`src/rtl/jpeg_block_pingpong_buffer_if.sv`:
```
// Block-buffer bus: block load handshake, element stream handshake and
// parallel read-bank view. The producer/consumer environment uses master,
// the buffer itself uses slave.
interface jpeg_block_pingpong_buffer_if #(
  parameter int DATA_WIDTH = 8,
  parameter int BLOCK_DIM  = 8,
  parameter int NUM_BANKS  = 2
);
  localparam int DEPTH = BLOCK_DIM * BLOCK_DIM;
  localparam int IDX_W = $clog2(DEPTH);
  localparam int OCC_W = $clog2(NUM_BANKS) + 1;
  localparam int BLK_W = DATA_WIDTH * DEPTH;

  logic                  in_valid;
  logic                  in_ready;
  logic [BLK_W-1:0]      in_block;
  logic                  in_zigzag;
  logic                  out_valid;
  logic                  out_ready;
  logic [DATA_WIDTH-1:0] out_data;
  logic [IDX_W-1:0]      out_index;
  logic                  out_last;
  logic [BLK_W-1:0]      out_block;
  logic                  out_block_valid;
  logic [OCC_W-1:0]      occupancy;

  modport master (
    output in_valid, in_block, in_zigzag, out_ready,
    input  in_ready, out_valid, out_data, out_index, out_last,
           out_block, out_block_valid, occupancy
  );

  modport slave (
    input  in_valid, in_block, in_zigzag, out_ready,
    output in_ready, out_valid, out_data, out_index, out_last,
           out_block, out_block_valid, occupancy
  );
endinterface

```
`src/rtl/jpeg_block_pingpong_buffer.sv`:
```
// Ping-pong (circular multi-bank) block store for the JPEG encoder.
// Whole blocks load in one cycle; elements drain one per handshake in
// raster or zigzag order, and the bank at the read pointer is also
// exposed in parallel. All outputs are decoded from registered state only.
module jpeg_block_pingpong_buffer #(
  parameter int DATA_WIDTH = 8,
  parameter int BLOCK_DIM  = 8,
  parameter int NUM_BANKS  = 2
) (
  input  logic clock,
  input  logic reset,
  jpeg_block_pingpong_buffer_if.slave bus
);
  localparam int DEPTH = BLOCK_DIM * BLOCK_DIM;
  localparam int IDX_W = $clog2(DEPTH);
  localparam int PTR_W = (NUM_BANKS > 1) ? $clog2(NUM_BANKS) : 1;
  localparam int OCC_W = $clog2(NUM_BANKS) + 1;
  localparam int BLK_W = DATA_WIDTH * DEPTH;
  localparam bit USE_ZZ = (BLOCK_DIM == 8);

  // Builds the zigzag scan table by walking anti-diagonals, alternating
  // direction: even diagonals run bottom-left to top-right.
  function automatic logic [DEPTH*IDX_W-1:0] build_zz_table();
    logic [DEPTH*IDX_W-1:0] tbl;
    int n;
    int row;
    int lo;
    int hi;
    tbl = '0;
    n   = 0;
    for (int s = 0; s < 2 * BLOCK_DIM - 1; s++) begin
      lo = (s < BLOCK_DIM) ? 0 : s - BLOCK_DIM + 1;
      hi = (s < BLOCK_DIM) ? s : BLOCK_DIM - 1;
      for (int j = 0; j <= hi - lo; j++) begin
        row = ((s % 2) == 0) ? hi - j : lo + j;
        tbl[n*IDX_W +: IDX_W] = IDX_W'(row * BLOCK_DIM + (s - row));
        n++;
      end
    end
    return tbl;
  endfunction

  localparam logic [DEPTH*IDX_W-1:0] ZZ_TABLE = build_zz_table();

  // Circular pointer increment across the bank ring.
  function automatic logic [PTR_W-1:0] next_ptr(input logic [PTR_W-1:0] p);
    if (p == PTR_W'(NUM_BANKS - 1)) begin
      return '0;
    end else begin
      return p + PTR_W'(1);
    end
  endfunction

  logic [BLK_W-1:0]     bank_r [NUM_BANKS];
  logic [NUM_BANKS-1:0] zz_tag_r;
  logic [PTR_W-1:0]     wr_ptr_r;
  logic [PTR_W-1:0]     rd_ptr_r;
  logic [IDX_W-1:0]     k_r;
  logic [OCC_W-1:0]     occ_r;

  logic                  in_ready_s;
  logic                  has_data_s;
  logic                  load_s;
  logic                  xfer_s;
  logic                  last_s;
  logic                  release_s;
  logic [IDX_W-1:0]      addr_s;
  logic [BLK_W-1:0]      rd_block_s;
  logic [DATA_WIDTH-1:0] rd_elem_s;

  // Handshake decode and read-address selection from registered state.
  always_comb begin
    in_ready_s = (occ_r < OCC_W'(NUM_BANKS));
    has_data_s = (occ_r != OCC_W'(0));
    load_s     = bus.in_valid && in_ready_s;
    xfer_s     = has_data_s && bus.out_ready;
    last_s     = (k_r == IDX_W'(DEPTH - 1));
    release_s  = xfer_s && last_s;
    rd_block_s = bank_r[rd_ptr_r];
    if (USE_ZZ && zz_tag_r[rd_ptr_r]) begin
      addr_s = ZZ_TABLE[int'(k_r)*IDX_W +: IDX_W];
    end else begin
      addr_s = k_r;
    end
    rd_elem_s = rd_block_s[(BLK_W - 1) - int'(addr_s) * DATA_WIDTH -: DATA_WIDTH];
  end

  // Bank storage, pointers, element counter and occupancy.
  always_ff @(posedge clock) begin
    if (reset) begin
      for (int b = 0; b < NUM_BANKS; b++) begin
        bank_r[b] <= '0;
      end
      zz_tag_r <= '0;
      wr_ptr_r <= '0;
      rd_ptr_r <= '0;
      k_r      <= '0;
      occ_r    <= '0;
    end else begin
      if (load_s) begin
        bank_r[wr_ptr_r]   <= bus.in_block;
        zz_tag_r[wr_ptr_r] <= bus.in_zigzag;
        wr_ptr_r           <= next_ptr(wr_ptr_r);
      end
      if (xfer_s) begin
        if (last_s) begin
          k_r      <= '0;
          rd_ptr_r <= next_ptr(rd_ptr_r);
        end else begin
          k_r <= k_r + IDX_W'(1);
        end
      end
      case ({load_s, release_s})
        2'b10:   occ_r <= occ_r + OCC_W'(1);
        2'b01:   occ_r <= occ_r - OCC_W'(1);
        default: occ_r <= occ_r;
      endcase
    end
  end

  assign bus.in_ready        = in_ready_s;
  assign bus.out_valid       = has_data_s;
  assign bus.out_block_valid = has_data_s;
  assign bus.out_data        = rd_elem_s;
  assign bus.out_index       = addr_s;
  assign bus.out_last        = last_s;
  assign bus.out_block       = rd_block_s;
  assign bus.occupancy       = occ_r;
endmodule

```
`src/flat_wrapper.sv`:
```
// flat-port wrapper written by rule: the top's interface ports become plain ports
module jpeg_block_pingpong_buffer_flat 
#(
  parameter int DATA_WIDTH = 8,
  parameter int BLOCK_DIM  = 8,
  parameter int NUM_BANKS  = 2
)
  (clock, reset, bus_in_valid, bus_in_block, bus_in_zigzag, bus_out_ready, bus_in_ready, bus_out_valid, bus_out_data, bus_out_index, bus_out_last, bus_out_block, bus_out_block_valid, bus_occupancy);
  jpeg_block_pingpong_buffer_if #(.DATA_WIDTH(DATA_WIDTH), .BLOCK_DIM(BLOCK_DIM), .NUM_BANKS(NUM_BANKS)) bus_i ();
  input  logic clock;
  input  logic reset;
  input wire logic [$bits(bus_i.in_valid)-1:0] bus_in_valid;
  input wire logic [$bits(bus_i.in_block)-1:0] bus_in_block;
  input wire logic [$bits(bus_i.in_zigzag)-1:0] bus_in_zigzag;
  input wire logic [$bits(bus_i.out_ready)-1:0] bus_out_ready;
  output wire logic [$bits(bus_i.in_ready)-1:0] bus_in_ready;
  output wire logic [$bits(bus_i.out_valid)-1:0] bus_out_valid;
  output wire logic [$bits(bus_i.out_data)-1:0] bus_out_data;
  output wire logic [$bits(bus_i.out_index)-1:0] bus_out_index;
  output wire logic [$bits(bus_i.out_last)-1:0] bus_out_last;
  output wire logic [$bits(bus_i.out_block)-1:0] bus_out_block;
  output wire logic [$bits(bus_i.out_block_valid)-1:0] bus_out_block_valid;
  output wire logic [$bits(bus_i.occupancy)-1:0] bus_occupancy;
  assign bus_i.in_valid = bus_in_valid;
  assign bus_i.in_block = bus_in_block;
  assign bus_i.in_zigzag = bus_in_zigzag;
  assign bus_i.out_ready = bus_out_ready;
  assign bus_in_ready = bus_i.in_ready;
  assign bus_out_valid = bus_i.out_valid;
  assign bus_out_data = bus_i.out_data;
  assign bus_out_index = bus_i.out_index;
  assign bus_out_last = bus_i.out_last;
  assign bus_out_block = bus_i.out_block;
  assign bus_out_block_valid = bus_i.out_block_valid;
  assign bus_occupancy = bus_i.occupancy;
  jpeg_block_pingpong_buffer #(.DATA_WIDTH(DATA_WIDTH), .BLOCK_DIM(BLOCK_DIM), .NUM_BANKS(NUM_BANKS)) u_core (.clock(clock), .reset(reset), .bus(bus_i));
endmodule
```
`config.mk`:
```
export PLATFORM = asap7
export DESIGN_NAME = jpeg_block_pingpong_buffer_flat
export DESIGN_NICKNAME = d
export VERILOG_FILES = /design/src/rtl/jpeg_block_pingpong_buffer_if.sv /design/src/rtl/jpeg_block_pingpong_buffer.sv /design/src/flat_wrapper.sv
export SDC_FILE = /design/constraint.sdc
export NUM_CORES = 2
export LEC_CHECK = 0
export BUFFER_PORTS_ARGS = -buffer_cell BUFx4_ASAP7_75t_R
export CAP_MARGIN = 10
export CELL_PAD_IN_SITES_DETAIL_PLACEMENT = 0
export CELL_PAD_IN_SITES_GLOBAL_PLACEMENT = 1
export CORE_MARGIN = 1.2
export CORE_UTILIZATION = 40
export CORNER = BC
export DETAILED_ROUTE_END_ITERATION = 8
export PLACE_DENSITY = 0.88
export SYNTH_ARGS = -nofsm -noshare
export SYNTH_HDL_FRONTEND = slang
export SYNTH_SLANG_ARGS = --single-unit
export TNS_END_PERCENT = 20
```
`constraint.sdc`:
```
# times in ps, capacitances in fF
create_clock -name clock -period 307 [get_ports clock]
set_clock_uncertainty 10 [all_clocks]
set_input_delay 61.4 -clock clock [delete_from_list [all_inputs] [get_ports clock]]
set_output_delay 61.4 -clock clock [all_outputs]
set_load 1 [all_outputs]
```
==> summary.md <==
| Metric | Value |
|---|---|
| Status | complete, but fails checks |
| Failing checks | setup timing |
| Post-Layout Cell Count | slightly above 9000 |
| Wire per inst | between 3 and 4 microns |
| Clock Tree Buf Depth | 3 |
| GRT overflow | 0 |
| Via density | about 7.7 |
| Crit path kind | reg2out |
| Port Buffers | 1048 |
| Yosys top cell area share | between 40% and 50% |
| Yosys cell types | 40 |
| Synth top cells by count | INVx1 (1045), DFFHQNx1 (1043), AO22x1 (1028) |
| Main combinational cell family by area after synthesis | compound AO/OA/AOI/OAI gates |
| DRC | 0 |
| Fmax | between 2 and 2.5 GHz |
| Power Density | 12900 nW/um^2 |
| Area share of fa/ha/maj cells after synthesis | 0% |
| Via Count | about 70000 |
| Fillers | just under 7000 |
| Count leader, synth | INVx1 |
| Vias in the first global route | about 60000 |
| Reg clk slew, reported paths | 30 ps |
| Post-Place Cells | roughly 7100 |
| Nets | 9148 |
| CTS Buf Count | 53 |
| Syn_nets | ~5900 |
| Crit path max-delay family | buffers and inverters |
| Slowest stage delay, CP | 59 ps |
| Register Area | a little over 300 sq um |
| CTS Sinks | about 1000 |
| Slew at the pin closest to its max-slew limit | between 200 and 250 ps |
| Worst setup margin | -147 ps |
| Unrepaired setup endpoints after global routing | true |
| Share of post-route cells with drive strength above 1 | a little over half |
| Clock Latency Late Sink | approximately 90 ps |
| Layout area overhead | 49.1% |
| CTS tree | done |
| Critical-path maximum fanout | 27 |
| Antenna cells | 0 |
| Row Count | between 150 and 200 |
| CP required | about 240 ps |
| M3 Wirelength | roughly 14 mm |
| Seq/Total Area, Yosys | 42.6% |
| Initial DRC count | between 1000 and 1500 |
| Synth async-reset ratio | 0% |
| Drt pass-1 iters | 6 |
| Syn. warnings | 1 |
| Final WL | 29.3 mm |
| Cell count after synthesis | ~5400 |
| RD Place Congestion | 0.618 |
| H-Tree Depth | 2 |
| Setup violators final | roughly 530 |
| Die area | approximately 2000 sq um |
| M2 WL | between 9 and 10 mm |
| GRT Util Overall | roughly 16% |
| Initial core utilization | between 40% and 50% |
| Largest net degree at the start of global routing | 75 |
| Post-synthesis simple-gate area fraction | between 10% and 20% |
| Area of the multi-input gates | around 340 sq um |
| Dominant cells by area after synthesis | DFFHQNx1 (43%), AO22x1 (19%), NAND2x1 (8.0%) |
| HPWL Detailed | roughly 20 mm |
| Syn Area/Cell | about 0.13 sq um |
| Core Area | 1760 sq um |
| Critical path arrival | approximately 380 ps |
| Leakage | about 730 nW |
| Wire length on M4 | between 4 and 5 mm |
| Flops & latches, synth | 1043 |
| Root Buffer | BUFx8 |
| Die X | around 45 microns |
| Crit start category | register |
| Main flop type after synthesis | DFFHQNx1 |
| Crit path capture type | primary output |
| Critical path buffer and inverter count | 5 |
| XOR/XNOR share of the synthesized area | less than 1% |
| Die height | about 45 microns |
| Post-synth top area cell | DFFHQNx1 |
| VDD IR max | approximately 6300 uV |
| Hold Fails Final Rpt | 0 |
| Max_cap viols | 0 |
| Synthesized area | around 710 sq um |
| Max Slew Vio Count | 0 |
| CP Cell Sequence | BUFx6f > BUFx4f > BUFx12f > BUFx12f > OA21x2 > AND2x2 > AOI211x1 > OA31x2 > AOI211x1 > OR4x1 > BUFx4f |
| Pre-CTS WS | -74.4 ps |
| Final period util | 148% |
| Final worst path period need | approximately 450 ps |
| Max_slew headroom | around 36% |
| Routed Antenna Nets | 0 |
| Top Ports | between 1000 and 1500 |
| Worst Hold Class | in2reg |
| Area fraction in compound gates after synthesis | roughly a third |
| Slowest cell on crit path | DFFHQNx3 |
| First-pass GRT wire length | just under 40 mm |
[path summary, 6_finish.rpt]
| check | from | to | slack (ps) | depth (start not counted) |
|---|---|---|---|---|
| max | register | bus_out_data[5] | -147 | 11 |
| min | bus_in_block[349] | u_core.bank_r[1][349]$_SDFFCE_PN0P_ | 4 | 4 |
| min reg2reg | u_core.bank_r[1][49]$_SDFFCE_PN0P_ | u_core.bank_r[1][49]$_SDFFCE_PN0P_ | 36 | 2 |
| max reg2reg | u_core.bus.occupancy[0]$_SDFFE_PP0P_ | register | 13 | 9 |
[power by group]
part	total, mW	internal [mW]	leakage (nW)	switching [mW]
Sequential	5.76	5.56	171	0.196
Clock	4.14	2.17	24.4	1.97
Combinational	3.80	2.13	534	1.67
[repair_timing]
action                                 4_1_cts  5_1_grt
hold buffers                              1448      331
gates cloned                                45       21
endpoints found under the hold margin     1027      324
setup buffers                               67       62
gates resized for setup                    382      298
pin swaps                                   69       60
setup endpoints to repair                  525      526
[flip-flops by register name, summed over array words and instances, names as in the netlist, named ones only]
| signal | cells |
|---|---|
| u_core.bank_r | 1024 |
| u_core.bus.occupancy | 2 |
| u_core.k_r | 6 |
| u_core.rd_ptr_r | 1 |
| u_core.wr_ptr_r | 1 |
| u_core.zz_tag_r | 2 |
[metrics by stage]
stage | total power [mW] | hold WS [ps] | utilization [%] | cell area [sq um] | TNS (ps)
after floorplan | 7.60 | 34.3 | - | 717 | -39.2
after global placement | 8.92 | 35.2 | 49.1 | 866 | -563
after detailed placement | 8.93 | 35.0 | 49.1 | 866 | -576
after CTS | 13.4 | -25.0 | 58.0 | 1020 | -23715
after global routing | 13.9 | -0.405 | 60.3 | 1060 | -29214
final | 13.7 | 3.80 | 60.3 | 1060 | -24133
[kinds of logic (layout without fill, tap and decap cells)]
kind of cell | Yosys count | after routing
compound gates | 1893 | 1893
buf+inv | 1494 | 4786
xor+xnor | 7 | 7
flops | 1043 | 1043
simple gates | 943 | 943
[routing by layer]
| metal | share of wire (%) | track usage, % | vias up |
|---|---|---|---|
| M3 | 49 | 33.2 | 6598 |
| M4 | 16 | 6.47 | 1079 |
| M2 | 31 | 34.6 | 37800 |
| M5 | 4.1 | 3.73 | 39 |
| M7 | 0.075 | 0.143 | - |
| M1 | - | - | 24600 |
| M6 | 0.075 | 0.0398 | 6 |
[cell type report]
| type | count | share of cell area (%) |
|---|---|---|
| inverter | 1049 | 4.33 |
| clock buffer | 77 | 2.12 |
| tap | 388 | 1.06 |
| timing repair buffer | 3639 | 32.0 |
| clock inverter | 19 | 0.353 |
| sequential | 1043 | 28.6 |
| multi-input combinational | 2843 | 31.6 |
| timing repair inverter | 2 | 0.0219 |
[layout by cell type (no fill, tap or decap), drive strengths merged, types with 2 or more instances in the layout]
cell type  instances
OAI22              2
BUF             3716
AO33              32
OR4               47
NAND2            654
AOI21              3
DFFHQN          1043
OAI21              2
AO21              27
AO32               4
NOR2               4
AND4               5
XNOR2              6
OR2                2
AO22            1028
OR3                6
OA21             520
CKINVDC            8
AND2             212
OA211              7
INV             1062
OR5                3
OA31              33
AOI211           224
AO221              9
AND3               8
[worst reg2reg max path: cells and delay by family, from the launching register on]
kind / cells / stage delay (ps)
AND/OR/NAND/NOR: 5 / 125
AO/OA/AOI/OAI: 2 / 53
buffers and inverters: 2 / 51
flip-flops: 1 / 48
(Power assumes the default switching activity.)
